===== src/rtl/watchdog_pkg.sv =====
// Shared types for the reciprocal-unit arbiter: FSM state encoding and
// the default watchdog bound.
package watchdog_pkg;

    typedef enum logic [2:0] {
        IDLE  = 3'd0,
        ISSUE = 3'd1,
        WAIT  = 3'd2,
        RESP  = 3'd3,
        DRAIN = 3'd4
    } arb_st_t;

    localparam int DEF_TIMEOUT = 32;

endpackage


===== src/rtl/rr_arbiter.sv =====
// Combinational round-robin pick: first asserted request at or after ptr,
// wrapping at N.
module rr_arbiter #(
    parameter int N   = 4,
    parameter int IDW = $clog2(N)
) (
    input  logic [N-1:0]   req,
    input  logic [IDW-1:0] ptr,
    output logic [N-1:0]   grant,
    output logic [IDW-1:0] idx,
    output logic           any_req
);

    logic [IDW-1:0] j;

    // Walk from the far end so the closest match to ptr is written last.
    always_comb begin
        idx = '0;
        j   = '0;
        for (int k = N - 1; k >= 0; k--) begin
            j = IDW'((int'(ptr) + k) % N);
            if (req[j]) idx = j;
        end
    end

    assign any_req = |req;

    always_comb begin
        grant      = '0;
        grant[idx] = any_req;
    end

endmodule


===== src/rtl/recip_arbiter.sv =====
// Shares one reciprocal unit among N requesters: round-robin grant, one
// operation in flight, tagged response with backpressure, hang watchdog.
module recip_arbiter
    import watchdog_pkg::*;
#(
    parameter int N       = 4,
    parameter int W       = 32,
    parameter int IDW     = $clog2(N),
    parameter int TIMEOUT = DEF_TIMEOUT
) (
    input  logic           clk,
    input  logic           rst_n,
    input  logic [N-1:0]   req_valid,
    input  logic [N*W-1:0] req_data,
    output logic [N-1:0]   req_ready,
    output logic           rsp_valid,
    input  logic           rsp_ready,
    output logic [IDW-1:0] rsp_id,
    output logic [W-1:0]   rsp_data,
    output logic           rsp_invalid,
    output logic           rsp_timeout,
    output logic           recip_start,
    output logic [W-1:0]   recip_x,
    input  logic           recip_done,
    input  logic [W-1:0]   recip_x_inv,
    input  logic           recip_invalid,
    output logic           busy,
    output logic           fault
);

    localparam int CW = $clog2(TIMEOUT + 1);

    arb_st_t        state;
    logic [IDW-1:0] ptr;
    logic [IDW-1:0] id_reg;
    logic [W-1:0]   op_reg;
    logic [CW-1:0]  wd_cnt;
    logic [CW-1:0]  wd_nxt;
    logic [N-1:0]   g_vec;
    logic [IDW-1:0] g_idx;
    logic           any_req;
    logic [W-1:0]   g_data;

    rr_arbiter #(.N(N), .IDW(IDW)) u_rr (
        .req     (req_valid),
        .ptr     (ptr),
        .grant   (g_vec),
        .idx     (g_idx),
        .any_req (any_req)
    );

    assign g_data    = req_data[int'(g_idx)*W +: W];
    assign req_ready = (state == IDLE) ? g_vec : '0;
    assign busy      = (state != IDLE);
    assign rsp_id    = id_reg;
    assign recip_x   = (state == ISSUE || state == WAIT || state == DRAIN) ? op_reg : '0;
    assign wd_nxt    = wd_cnt + 1'b1;

    always_ff @(posedge clk or negedge rst_n) begin
        if (!rst_n) begin
            state       <= IDLE;
            ptr         <= '0;
            id_reg      <= '0;
            op_reg      <= '0;
            wd_cnt      <= '0;
            recip_start <= 1'b0;
            rsp_valid   <= 1'b0;
            rsp_data    <= '0;
            rsp_invalid <= 1'b0;
            rsp_timeout <= 1'b0;
            fault       <= 1'b0;
        end else begin
            recip_start <= 1'b0;
            case (state)
                IDLE: if (any_req) begin
                    op_reg      <= g_data;
                    id_reg      <= g_idx;
                    ptr         <= (g_idx == IDW'(N - 1)) ? '0 : g_idx + 1'b1;
                    recip_start <= 1'b1;
                    state       <= ISSUE;
                end
                ISSUE: begin
                    wd_cnt <= '0;
                    state  <= WAIT;
                end
                WAIT: begin
                    wd_cnt <= wd_nxt;
                    // done takes priority over an abort landing in the same cycle
                    if (recip_done) begin
                        rsp_data    <= recip_x_inv;
                        rsp_invalid <= recip_invalid;
                        rsp_timeout <= 1'b0;
                        rsp_valid   <= 1'b1;
                        state       <= RESP;
                    end else if (wd_nxt == CW'(TIMEOUT - 1)) begin
                        rsp_data    <= '0;
                        rsp_invalid <= 1'b1;
                        rsp_timeout <= 1'b1;
                        rsp_valid   <= 1'b1;
                        fault       <= 1'b1;
                        state       <= RESP;
                    end
                end
                RESP: if (rsp_ready) begin
                    rsp_valid <= 1'b0;
                    state     <= rsp_timeout ? DRAIN : IDLE;
                end
                // a hung unit may still answer late; its result must not leak into the next op
                DRAIN: if (recip_done) state <= IDLE;
                default: state <= IDLE;
            endcase
        end
    end

endmodule


===== config.mk =====
export PLATFORM = asap7
export DESIGN_NAME = recip_arbiter
export DESIGN_NICKNAME = d
export VERILOG_FILES = /design/src/rtl/watchdog_pkg.sv /design/src/rtl/rr_arbiter.sv /design/src/rtl/recip_arbiter.sv
export SDC_FILE = /design/constraint.sdc
export NUM_CORES = 1
export LEC_CHECK = 0
export ABC_AREA = 0
export ABC_CLOCK_PERIOD_IN_PS = 780
export BUFFER_PORTS_ARGS = -buffer_cell BUFx4_ASAP7_75t_R
export CORE_MARGIN = 1
export CORE_UTILIZATION = 52
export CORNER = WC
export DETAILED_ROUTE_END_ITERATION = 10
export GPL_TIMING_DRIVEN = 0
export PLACE_DENSITY = 0.89
export SYNTH_ARGS = -nofsm -noshare
export SYNTH_HDL_FRONTEND = slang
export SYNTH_SLANG_ARGS = --single-unit

===== constraint.sdc =====
# times in ps, capacitances in fF
create_clock -name clk -period 780 [get_ports clk]
set_input_delay 0 -clock clk [delete_from_list [all_inputs] [get_ports clk]]
set_output_delay 0 -clock clk [all_outputs]
set_load 2 [all_outputs]

* Word-level counts from Yosys, hierarchy flattened
Cells that the tools add are included.
** Storage, ports and cells
- Logic and storage cells :: 84
- Input bits :: 169
- Output and inout port bits :: 76
- Register bits after elaboration :: 82
** Operators by class
- Shift-type cells :: 1
- Eq/ne operators :: 10
- Multiplexer cells :: 35
- Bitwise logic cells :: 2
- Magnitude comparators :: 6
- Reduce and logical (&&, ||, !) cells :: 14
- Add/sub/neg operators :: 5
** Operators with widths (count)
- $shiftx 128x8->32 :: 1
- $mux 32 :: 3
- $mux 3 :: 6
- $lt 2x3->1 const B :: 5
- $pmux 3 s5 :: 1
- $mux 1 :: 12
- $pmux 6 s2 :: 1
- $mux 2 :: 5
- $bmux 1 s2 :: 4
- $add 6x1->6 const B :: 1
- $eq 3x2->1 const B :: 2
- $eq 6x5->1 const B :: 1
- $reduce_and 3->1 :: 2
- $reduce_bool 2->1 :: 3
- $add 2x1->2 const B :: 2
- $add 2x2->2 const B :: 2
- $and 4x4->4 :: 1
- $mux 4 :: 1
- $ne 2x2->1 const B :: 2
- $reduce_and 2->1 :: 2
- $reduce_and 4->1 :: 1
- $reduce_or 4->1 :: 1
- $eq 3x1->1 const B :: 1
- $eq 3x3->1 const B :: 1
- other kinds (11) :: 12

* Logic depth before layout (Yosys ltp)
Gate-level depths: netlist (run 1).
- Depth after elaboration :: 13
- Mapped depth :: 8
- Depth with buffers taken out :: 5

* Hierarchy
A second synthesis (run 1) with hierarchy kept.
** Second synthesis, totals
- Cell total of the unflattened synthesis :: 632
- Area total of the unflattened synthesis :: 78.994 um2
** By module, submodules not included
- recip_arbiter :: instances 1, seq. area each 31.085 um2, cells each 600, area an instance 76.020 um2
- rr_arbiter :: instances 1, seq. area each 0.000 um2, cells each 32, area an instance 2.974 um2

* Worst setup path before layout (run 1)
Ideal clock, no wire load.
- Path type :: flip-flop to flip-flop
- Start :: register ptr[1]
- End :: register op_reg[18]
- Required time :: 745.3 ps
- Library setup time :: 34.7 ps
- Arrival time :: 410.7 ps
- Buffers on the path :: 2
- Clock period less this slack :: 445.4 ps
- Path slack :: 334.6 ps
- Cell stages (with the launch flop) :: 8
- Cells stage by stage :: DFFASRHQNx1 > BUFx3 > AND2x2 > OA21x2 > AOI211x1 > BUFx2 > AND2x2 > OA31x2
** Between the ends
- Cells in the longest elaborated chain, start to end :: 8
** Ends and longest elaborated chain
- start: declaration :: line recip_arbiter.sv:34 : logic [IDW-1:0] ptr;
- start signal: assignment :: line recip_arbiter.sv:78 : ptr <= (g_idx == IDW'(N - 1)) ? '0 : g_idx + 1'b1;
- $add 2x2->2 :: line rr_arbiter.sv:21 : j = IDW'((int'(ptr) + k) % N);
- $bmux 1 s2 :: line rr_arbiter.sv:22 : if (req[j]) idx = j;
- $mux 1 (implied by the code) :: line rr_arbiter.sv:22
- $mux 2 (3 in series) :: line rr_arbiter.sv:22
- $mux 2 * :: line rr_arbiter.sv:22
- $shiftx 128x8->32 * :: line recip_arbiter.sv:52 : assign g_data = req_data[int'(g_idx)*W +: W];
- end signal: assignment :: line recip_arbiter.sv:76 : op_reg <= g_data;
- end: declaration :: line recip_arbiter.sv:36 : logic [W-1:0] op_reg;
Mark *: on every way between the ends. The rest lies on a longest branch, timed or not. The select of a mux whose other input is x is not followed.
A chain may end at the register's enable or synchronous reset.

* Worst setup path in the final report (run 1)
- Start :: register ptr[1]
- End :: output req_ready[3]
** Between the ends
- Cells in the longest elaborated chain, start to end :: 13
** Ends and longest elaborated chain
- $add 2x2->2 :: line rr_arbiter.sv:21
- $bmux 1 s2 :: line rr_arbiter.sv:22
- $mux 1 (implied by the code) :: line rr_arbiter.sv:22
- $mux 2 (3 in series) :: line rr_arbiter.sv:22
- $mux 2 * :: line rr_arbiter.sv:22
- $lt 2x3->1 (implied by the code) / $ge 2x1->1 (equally long branches) :: line rr_arbiter.sv:30 : grant[idx] = any_req;
- $logic_and 1x1->1 (implied by the code) :: line rr_arbiter.sv:30
- $mux 1 (implied by the code) :: line rr_arbiter.sv:30
- $demux 1 s2 * :: line rr_arbiter.sv:30
- $and 4x4->4 (no source line) *
- $mux 4 * :: line recip_arbiter.sv:53 : assign req_ready = (state == IDLE) ? g_vec : '0;
- end: declaration :: line recip_arbiter.sv:15 : output logic [N-1:0] req_ready,
Marks and branches as above.

==> results of run 1 <==
==> worst max-delay path by stage <==
| stage | startpoint | to | slack, ps | cells after the start |
|---|---|---|---|---|
| 6_report | ptr[1] | req_ready[3] | 192 | 7 |
| 5_1_grt | ptr[1] | req_ready[3] | 163 | 7 |
| 4_1_cts | ptr[1] | req_ready[3] | 191 | 7 |
| 3_5_place_dp | ptr[1] | op_reg[24] | 273 | 7 |
| 3_3_place_gp | ptr[1] | op_reg[21] | 273 | 7 |
| 2_1_floorplan | ptr[1] | op_reg[18] | 335 | 7 |
==> metal layers <==
| metal | GRT usage | vias to the layer above | part of all wire |
|---|---|---|---|
| M7 | 0 | - | 0 |
| M4 | 0.05806 | 134 | 0.17 |
| M6 | 0 | 0 | 0 |
| M2 | 0.2889 | 4820 | 0.30 |
| M5 | 0.03948 | 0 | 0.048 |
| M1 | - | 3456 | - |
| M3 | 0.2725 | 842 | 0.48 |
==> synthesized netlist by cell type, drive strengths merged (3+ instances only) <==
| cell type | n |
|---|---|
| AO32 | 34 |
| OAI21 | 4 |
| AND2 | 102 |
| AO21 | 14 |
| NOR2 | 35 |
| AOI21 | 3 |
| OA31 | 96 |
| OA21 | 7 |
| DFFASRHQN | 82 |
| INV | 61 |
| OR4 | 3 |
| NAND2 | 39 |
| BUF | 106 |
| OA211 | 66 |
| AND3 | 9 |
| AO221 | 32 |
| OR3 | 6 |
| OR2 | 3 |
==> cells in the final DEF, fill, tap and decap left out, drive strengths merged, types with 3 or more instances in the layout <==
| master | n |
|---|---|
| AOI21 | 3 |
| AO21 | 14 |
| OR2 | 3 |
| AND3 | 9 |
| DFFASRHQN | 82 |
| OA211 | 66 |
| OA31 | 96 |
| AO32 | 34 |
| AO221 | 32 |
| NOR2 | 35 |
| BUF | 518 |
| OAI21 | 4 |
| OA21 | 7 |
| NAND2 | 39 |
| INV | 62 |
| TIEHI | 82 |
| OR4 | 3 |
| OR3 | 6 |
| AND2 | 102 |
==> through the flow <==
stage | worst slack (ps) | cells | util | hold slack [ps] | area [um^2]
2_1_floorplan | 334.6 | 793 | - | -28.25 | 104.6
3_3_place_gp | 273.1 | 1137 | 0.6919 | 45.14 | 132.2
3_5_place_dp | 273.1 | 1137 | 0.6919 | 45.13 | 132.2
4_1_cts | 190.7 | 1275 | 0.7485 | 0.02633 | 143.0
5_1_grt | 163.4 | 1308 | 0.7610 | -1.464 | 145.4
6_report | 191.7 | 1308 | 0.7610 | 3.835 | 145.4
==> cell type report <==
class,count,area share
buffer,106,0.05634
sequential,82,0.2137
clock buffer,13,0.01083
tap,102,0.02045
tie,82,0.02466
multi-input combinational,462,0.4053
clock inverter,1,0.0006015
timing repair buffer,399,0.2492
inverter,61,0.01885
==> critical path, cell delays in order, from the launching register on <==
cell	delay, ps
DFFASRHQNx1	99
BUFx3	51
INVx2	25
AO21x1	61
AOI211x1	94
BUFx2	81
AND3x1	36
BUFx4	42
==> kinds of logic (layout without fill, tap and decap cells) <==
kind of cell / count (synthesis) / after routing / synth area share
XOR/XNOR: 2 / 2 / 0.003176
flip-flops: 82 / 82 / 0.3077
AND/OR/NAND/NOR: 199 / 199 / 0.1738
other: 1 / 82 / 0.0004330
buffers and inverters: 167 / 580 / 0.1083
AO/OA/AOI/OAI: 261 / 261 / 0.4066
==> where the power goes <==
group          internal, mW  switching (mW)
Sequential            0.163          0.0270
Combinational         0.331           0.259
Clock                0.0295          0.0332
==> metrics.md, run 1 <==
| Metric | Value |
|---|---|
| Status | complete, no violations |
| Layout fillers | 825 |
| Starting Density | 0.5286 |
| DIE AREA | 254.0 um^2 |
| Setup bufs post-CTS | 0 |
| Fraction of layout cells with a size suffix above 1 | 0.6642 |
| Nets | 1372 |
| Port Buffer Count | 242 |
| CP arrival | between 500 and 600 ps |
| Crit path max fanout | 10 |
| GRT overflow | 0 |
| Final setup fails | 0 |
| Synth area leaders | DFFASRHQNx1 31%, OA31x2 21%, AND2x2 8.8%, OA211x2 7.6%, BUFx2 6.8% |
| Pwr Total | 843.7 uW |
| Leak | 1577 nW |
| Area grow syn2layout | 43.98% |
| Hold Crit Class | input port to flop |
| Avg Inst Size Synth | 0.1419 um^2 |
| Clock-pin transition on the worst setup and hold timing paths | 40 ps |
| Final Max Tran Viols | 0 |
| CTS sink cnt | a little over 80 |
| Hold buffer count at cts | 124 |
| Ys flop type | DFFASRHQNx1 |
| Post-DR vias/cell | 7.073 |
| Mapped Cells | roughly 710 |
| Post-DP HPWL | between 2000 and 2500 um |
| Final wirelength | 2908 um |
| Startpoint types | flop |
| Root Buffer Master | BUFx4 |
| Worst-margin pin slew | 195.3 ps |
| Netlist cell types | 33 |
| RSZ-0062 raised after global routing | no |
| Routed length on M2 | 868 um |
| Clock Tree Buf Depth | 2 |
| Reg-to-reg endpoint | op_reg[23] |
| Routed Antenna Nets | 0 |
| M3 WL | about 1400 um |
| Setup TNS | 0 ps |
| Routability cong. | 0.5659 |
| M4 Routed Length | between 500 and 600 um |
| Max_slew headroom | 0.3898 |
| DRC Markers | 0 |
| TritonCTS Buffers | 9 |
| FF-to-FF setup slack | 239 ps |
| Worst reg-to-reg path cell count | 8 |
| Die X | 15.94 um |
| Origin of the worst min-delay path | req_data[110] |
| Final Hold Violating Endpoints | 0 |
| Synth top area share | 0.3077 |
| GRT Overall Usage | 0.1346 |
| Vias | 9252 |
| # diodes | 0 |
| Detailed Route Iter0 Violations | approximately 260 |
| Max cap viols | 0 |
| Async SR Flop Fraction | 1.000 |
| Multi-input combinational cell area | approximately 59 um^2 |
| First-pass GRT wire length | around 4300 um |
| VDD IR max | 2174 uV |
| Worst R2R Start | ptr[1] |
| I/O pin cnt | around 250 |
| Sequential area share after synthesis | 0.3077 |
| Clk_skew | 7.115 ps |
| Worst Hold Path EP | op_reg[14] |
| First-pass DRT Iterations | 4 |
| Tcrit/Tclk final | 0.7542 |
| CP Class | flop to output port |
| Cell area after synthesis | 101.0 um^2 |
| Crit. End Element | output port |
| Pin count of the biggest net entering global routing | between 50 and 60 |
| Synth Register Bits | 82 |
| H-Tree Depth | 3 |
| Vias in the first global route | 8557 |
| Power Density | 5801 mW/mm^2 |
| CORE AREA | 191.1 um^2 |
| F_max | 1.700 GHz |
| CTS tree | built |
| YS warnings | 1 |
| Worst-Skew Late Latency | approximately 94 ps |
| # rows | 51 |
| Die Ht | around 16 um |
| Min Tclk post-route | 588.3 ps |
| WP data required | 780 ps |
| Routed len/inst | between 2 and 2.5 um |
| Hold path cells | 4 |
| Register area | 31.08 um^2 |
| Synth area leader | DFFASRHQNx1 |
(Power assumes the default switching activity.)
==> inputs of run 2 (changes only) <==
Settings changed: ABC_AREA 0 to 1, ABC_CLOCK_PERIOD_IN_PS 780 to 610, PLACE_DENSITY 0.89 to 0.91.
Clock period 780 ps to 610 ps, I/O delays scaled along.
==> run 2 against run 1 <==
Against the previous run:
- the flow now finishes with violations (negative hold slack)
- clock power is 25% higher
- highest routed layer unchanged
- die area is 13% lower
- critical endpoint is now op_reg[13]
- cell count is 11% higher
- clock skew is 0.99 ps higher
- global-route usage is 2.4 points higher
==> metrics.md, run 2 <==
| Metric | Value |
|---|---|
| Status | finished with violations |
| Failing checks | negative hold slack |
| GRT overflow | 0 |
| Hold path cells | 6 |
| Routed Antenna Nets | 0 |
| Crit path max fanout | 10 |
| Commonest cells post-synth | 130 x INVx1, 82 x DFFASRHQNx1, 76 x NOR2x1, 76 x OAI21x1, 71 x AOI21x1 |
| Hold Crit Class | input port to flop |
| Clock-pin transition on the worst setup and hold timing paths | around 43 ps |
| Die X | roughly 15 um |
| Worst R2R Start | ptr[0] |
| Post-DP HPWL | approximately 1900 um |
| Synth area leader | DFFASRHQNx1 |
| Synth top area share | 0.3628 |
| Vias | 9861 |
| Port Buffer Count | 244 |
| Vias in the first global route | 8477 |
| Worst-margin pin slew | between 150 and 200 ps |
| Origin of the worst min-delay path | req_data[94] |
| CORE AREA | between 150 and 200 um^2 |
| GRT Overall Usage | 0.1589 |
| Synth area leaders | DFFASRHQNx1 36%, OAI21x1 10%, AOI21x1 9.7%, NOR2x1 7.8%, AND3x1 6.9% |
| First-pass GRT wire length | 4451 um |
| Synth Register Bits | 82 |
| F_max | approximately 1.7 GHz |
| Max_slew headroom | 0.3886 |
| Starting Density | 0.5276 |
| Fraction of layout cells with a size suffix above 1 | 0.5162 |
| Netlist cell types | 31 |
| Setup TNS | 0 ps |
| Avg Inst Size Synth | between 0.1 and 0.15 um^2 |
| WP data required | 682 ps |
| Detailed Route Iter0 Violations | 223 |
| Worst reg-to-reg path cell count | 15 |
| Startpoint types | flop |
| YS warnings | 1 |
| Leak | 1619 nW |
| VDD IR max | 3299 uV |
| Mapped Cells | 689 |
| CP arrival | 666 ps |
| Most frequent cells in the layout | 361 x BUFx2, 255 x BUFx4, 130 x INVx1 |
| Final Hold Violating Endpoints | 1 |
| CP Class | flop to flop |
| Routed len/inst | 2.342 um |
| DIE AREA | roughly 220 um^2 |
| Nets | 1522 |
| Worst-Skew Late Latency | 100 ps |
| CTS tree | built |
| Pin count of the biggest net entering global routing | 83 |
| Routability cong. | 0.5781 |
| Ys flop type | DFFASRHQNx1 |
| Min Hold Slack | -0.4987 ps |
| DRC Markers | 0 |
| Worst Hold Path EP | op_reg[30] |
| Most frequent cell after synthesis | INVx1 |
| Min Tclk post-route | 594.6 ps |
| First-pass DRT Iterations | 4 |
| Cell area after synthesis | 85.69 um^2 |
| Power Density | 9274 mW/mm^2 |
| Area grow syn2layout | 66.63% |
| # diodes | 0 |
| H-Tree Depth | 3 |
| Die Ht | 14.84 um |
| Final wirelength | 3400 um |
| Commonest non-fill, non-tap cell in the layout | BUFx2 |
| CTS sink cnt | 82 |
| FF-to-FF setup slack | between 15 and 20 ps |
| TritonCTS Buffers | 9 |
| # rows | 47 |
| Async SR Flop Fraction | 1.000 |
| Reg-to-reg endpoint | op_reg[13] |
| Final Max Tran Viols | 0 |
| Clock Tree Buf Depth | 2 |
| Post-DR vias/cell | just under 7 |
| Root Buffer Master | BUFx4 |
| Sequential area share after synthesis | 0.3628 |
| Tcrit/Tclk final | 0.9747 |
| Final setup fails | 0 |
| I/O pin cnt | 245 |
| Max cap viols | 0 |
| Clk_skew | just over 8 ps |
| Crit. End Element | flop |
-- run 2: cell types whose count changed after synthesis, sizes merged, moves of 31 or more --
cell   delta
AND2     -63
AND3     +59
AO22     +33
AO221    -32
AO32     -31
AOI21    +68
BUF      -58
INV      +71
NOR2     +52
OA211    -66
OA31     -96
OAI21    +72
-- run 2: report_power, final --
group	internal, mW	total (mW)	switching, mW
combinational	0.470	1.01	0.538
clock	0.0272	0.0785	0.0513
sequential	0.200	0.237	0.0361
-- run 2: final cells by class --
| type | instances | area [um^2] |
|---|---|---|
| inverter | 132 | 5.832 |
| clock inverter | 6 | 0.8165 |
| tie | 82 | 3.587 |
| buffer | 47 | 4.287 |
| tap | 94 | 2.741 |
| clock buffer | 10 | 0.9914 |
| sequential | 82 | 31.08 |
| fill | 515 | 19.62 |
| multi-input combinational | 426 | 44.45 |
| timing repair buffer | 573 | 48.99 |
-- run 2: cells by family (layout without fill, tap and decap cells) --
| logic type | Yosys count | count (layout) | share of synthesized area |
|---|---|---|---|
| buffers and inverters | 180 | 768 | 0.1181 |
| AO/OA/AOI/OAI | 197 | 197 | 0.2705 |
| other | 1 | 82 | 0.0005105 |
| AND/OR/NAND/NOR | 226 | 226 | 0.2425 |
| XOR/XNOR | 3 | 3 | 0.005615 |
| flip-flops | 82 | 82 | 0.3628 |
-- run 2: worst max-delay path by stage --
stage,start,to,slack [ps]
2_1_floorplan,ptr[0],op_reg[17],114
3_3_place_gp,ptr[0],op_reg[0],79
3_5_place_dp,ptr[0],op_reg[0],77
4_1_cts,ptr[0],req_ready[3],3
5_1_grt,ptr[0],op_reg[4],-2
6_report,ptr[0],op_reg[13],15
-- run 2: critical path, stage by stage, from the launching register on --
cell and delay (ps):
DFFASRHQNx1 99, BUFx6f 40, INVx3 24, NAND2x1 24, AOI21x1 28, INVx1 21
NAND2x1 25, OAI21x1 23, NAND2x2 39, OAI21x1 57, BUFx6f 54, OAI21x1 24
NOR2x1 22, BUFx2 35, AOI21x1 20, BUFx2 30
-- run 2: what timing repair did --
item	CTS	global route
setup endpoints to repair	2	27
setup buffers	0	8
hold buffers	226	95
pin swaps	1	2
hold endpoints to repair	151	32
cloned	0	0
-- run 2: stage by stage --
step / worst slack [ps] / utilization / power [mW] / cell area [um^2] / cells
floorplan: 114.0 / - / 0.8483 / 89.23 / 770
finish: 15.43 / 0.8792 / 1.324 / 142.8 / 1452
global route: -2.241 / 0.8792 / 1.357 / 142.8 / 1452
detailed placement: 76.99 / 0.7196 / 1.066 / 116.9 / 1108
global placement: 79.23 / 0.7196 / 1.056 / 116.9 / 1108
CTS: 3.188 / 0.8328 / 1.238 / 135.2 / 1349
-- run 2: per-layer routing --
layer  up-vias  wire (um)  GRT usage
M7           -          0          0
M6           0          0          0
M5           0        213    0.05705
M4         211        575    0.07879
M3        1170       1718     0.3248
M2        5031        892     0.3175
M1        3449          -          -
==> inputs of run 3 (changes only) <==
Settings changed: ABC_AREA 1 to unset, ABC_CLOCK_PERIOD_IN_PS 610 to 480, CORE_UTILIZATION 52 to 48, PLACE_DENSITY 0.91 to 0.87.
Clock period 610 ps to 480 ps, I/O delays scaled along.
==> run 3 against run 2 <==
Against the previous run:
- global-route usage down 2.3 points
- die area increased by 24%
- final area grew 10%
- non-clock buffer count shrank 34
- cell count decreased by 3.9%
- sequential share of layout area down 2.0 points
- critical path type is now flop to output port
- first-iteration DRC count rose by 33%
- via count rose by 0.77%
- the run ends with negative setup slack unresolved
- combinational power up 7%
- critical path depth decreased by 7
- sequential power is 34% higher
- wire length decreased by 5.3%
==> metrics.md, run 3 (synthesis gave the netlist of run 1 again) <==
| Metric | Value |
|---|---|
| Crit path max fanout | 5 |
| Crit-path max cell delay | 116 ps |
| Final Max Tran Viols | 0 |
| Clk_skew | 8.964 ps |
| Tcrit/Tclk final | 1.012 |
| CTS sink cnt | 82 |
| Layout fillers | 786 |
| Area grow syn2layout | 55.64% |
| GRT Overall Usage | 0.1361 |
| Power Density | approximately 9500 mW/mm^2 |
| Status | finished with violations |
| I/O pin cnt | around 250 |
| Clock Tree Buf Depth | 2 |
| Most frequent cells in the layout | 304 x BUFx2, 221 x BUFx4, 101 x AND2x2 |
| Hold Crit Class | input port to flop |
| RSZ-0062 raised after global routing | yes |
| DRC Markers | 0 |
| CP cell instances | INVx1, BUFx3, OR3x1, OA21x2, BUFx6f, BUFx12f, NOR2x1, BUFx6f |
| Die Ht | 16.51 um |
| Pwr Total | 1.497 mW |
| Final wirelength | 3221 um |
| Final worst setup slack | -5.677 ps |
| DIE AREA | 272.4 um^2 |
| GRT overflow | 0 |
| Layout Utilization | 0.7592 |
| CP arrival | 486 ps |
| Vias | 9937 |
| Routability cong. | 0.5583 |
| # diodes | 0 |
| CTS tree | built |
| Post-DP HPWL | 2039 um |
| Root Buffer Master | BUFx4 |
| Max_slew headroom | 0.3025 |
| Dpl cells | 1141 |
| Nets | 1453 |
| Min Tclk post-route | ~490 ps |
| Clock-pin transition on the worst setup and hold timing paths | 42 ps |
| Final setup fails | 12 |
| Port Buffer Count | between 200 and 250 |
| Starting Density | 0.4877 |
| Routed len/inst | about 2.3 um |
| VDD IR max | around 3300 uV |
| Worst-Skew Late Latency | 97 ps |
| CP max-delay cell | DFFASRHQNx1 |
| CP delay by family, top | buffers and inverters |
| CP Class | flop to output port |
| CP bufs+invs | 5 |
| Final Hold Violating Endpoints | 0 |
| H-Tree Depth | 3 |
| Crit. End Element | output port |
| First-pass GRT wire length | 4688 um |
| Vias in the first global route | 9119 |
| Post-DR vias/cell | 7.123 |
| CORE AREA | 207.1 um^2 |
| Leak | 1817 nW |
| Final std cells w/o fill | around 1400 |
| Routed Antenna Nets | 0 |
| Startpoint types | flop |
| Crit-path most repeated cell | BUFx6f |
| F_max | 2.059 GHz |
| Die X | 16.51 um |
| # rows | between 50 and 60 |
| WP data required | about 480 ps |
| Detailed Route Iter0 Violations | 297 |
| Worst-margin pin slew | between 200 and 250 ps |
| Failing checks | negative setup slack |
| Commonest non-fill, non-tap cell in the layout | BUFx2 |
| Fraction of layout cells with a size suffix above 1 | 0.7091 |
| TritonCTS Buffers | 9 |
| Pin count of the biggest net entering global routing | 83 |
| Max cap viols | 0 |
| First-pass DRT Iterations | 5 |
## run 3: metrics by stage
step                hold WS (ps)  setup TNS (ps)  area [um^2]  worst slack (ps)
floorplan                 -28.25               0        104.6             34.57
global placement           45.84          -540.9        132.3            -22.50
CTS                      0.02960          -30.73        150.0            -4.728
finish                     3.026          -26.49        157.2            -5.677
detailed placement         47.45          -521.7        132.3            -22.12
global route              -1.146          -540.6        157.2            -23.84
## run 3: path summary, 6_finish.rpt
check / startpoint / to / slack, ps / cells past startpoint
worst max-delay path: state[2] / recip_x[14] / -6 / 8
worst min-delay path: req_data[94] / op_reg[30] / 3 / 4
worst max register to register: state[2] / op_reg[5] / 3 / 10
worst min register to register: fault / fault / 86 / 1
max in group asynchronous: rst_n / op_reg[15] / 385 / 5
min in group asynchronous: rst_n / rsp_data[28] / 10 / 5
## run 3: layout make-up
class                           count  area (um^2)  area share
Clock buffer                       10        1.094    0.006955
Buffer                            105        9.448     0.06009
Multi-Input combinational cell    462        60.83      0.3869
Clock inverter                      6       0.4957    0.003153
Timing Repair Buffer              481        44.82      0.2851
Inverter                           61        2.770     0.01762
Tie cell                           82        3.587     0.02281
Sequential cell                    82        31.08      0.1977
Tap cell                          106        3.091     0.01966
## run 3: metal layers
layer | up-vias | GRT usage | part of all wire | wire length [um]
M7 | - | 0 | 0 | 0
M6 | 0 | 0 | 0 | 0
M5 | 2 | 0.03434 | 0.038 | 122
M4 | 132 | 0.05496 | 0.16 | 522
M3 | 942 | 0.2858 | 0.50 | 1613
M2 | 5241 | 0.2877 | 0.30 | 962
M1 | 3620 | - | - | -
## run 3: worst min-delay path, stage by stage
cell	delay [ps]
BUFx2	23
BUFx4	37
AND2x2	31
OA31x2	35
## run 3: where the power goes
group | switching [mW] | leakage [nW] | internal (mW)
combinational | 0.465 | 1590 | 0.618
sequential | 0.0516 | 201 | 0.265
clock | 0.0595 | 25.9 | 0.0368
## run 3: what timing repair did
action | 4_1_cts | 5_1_grt
hold buffers | 176 | 21
gates cloned | 3 | 3
endpoints found under the setup margin | 64 | 66
setup buffers | 19 | 17
pin swaps | 6 | 17
endpoints found under the hold margin | 151 | 15
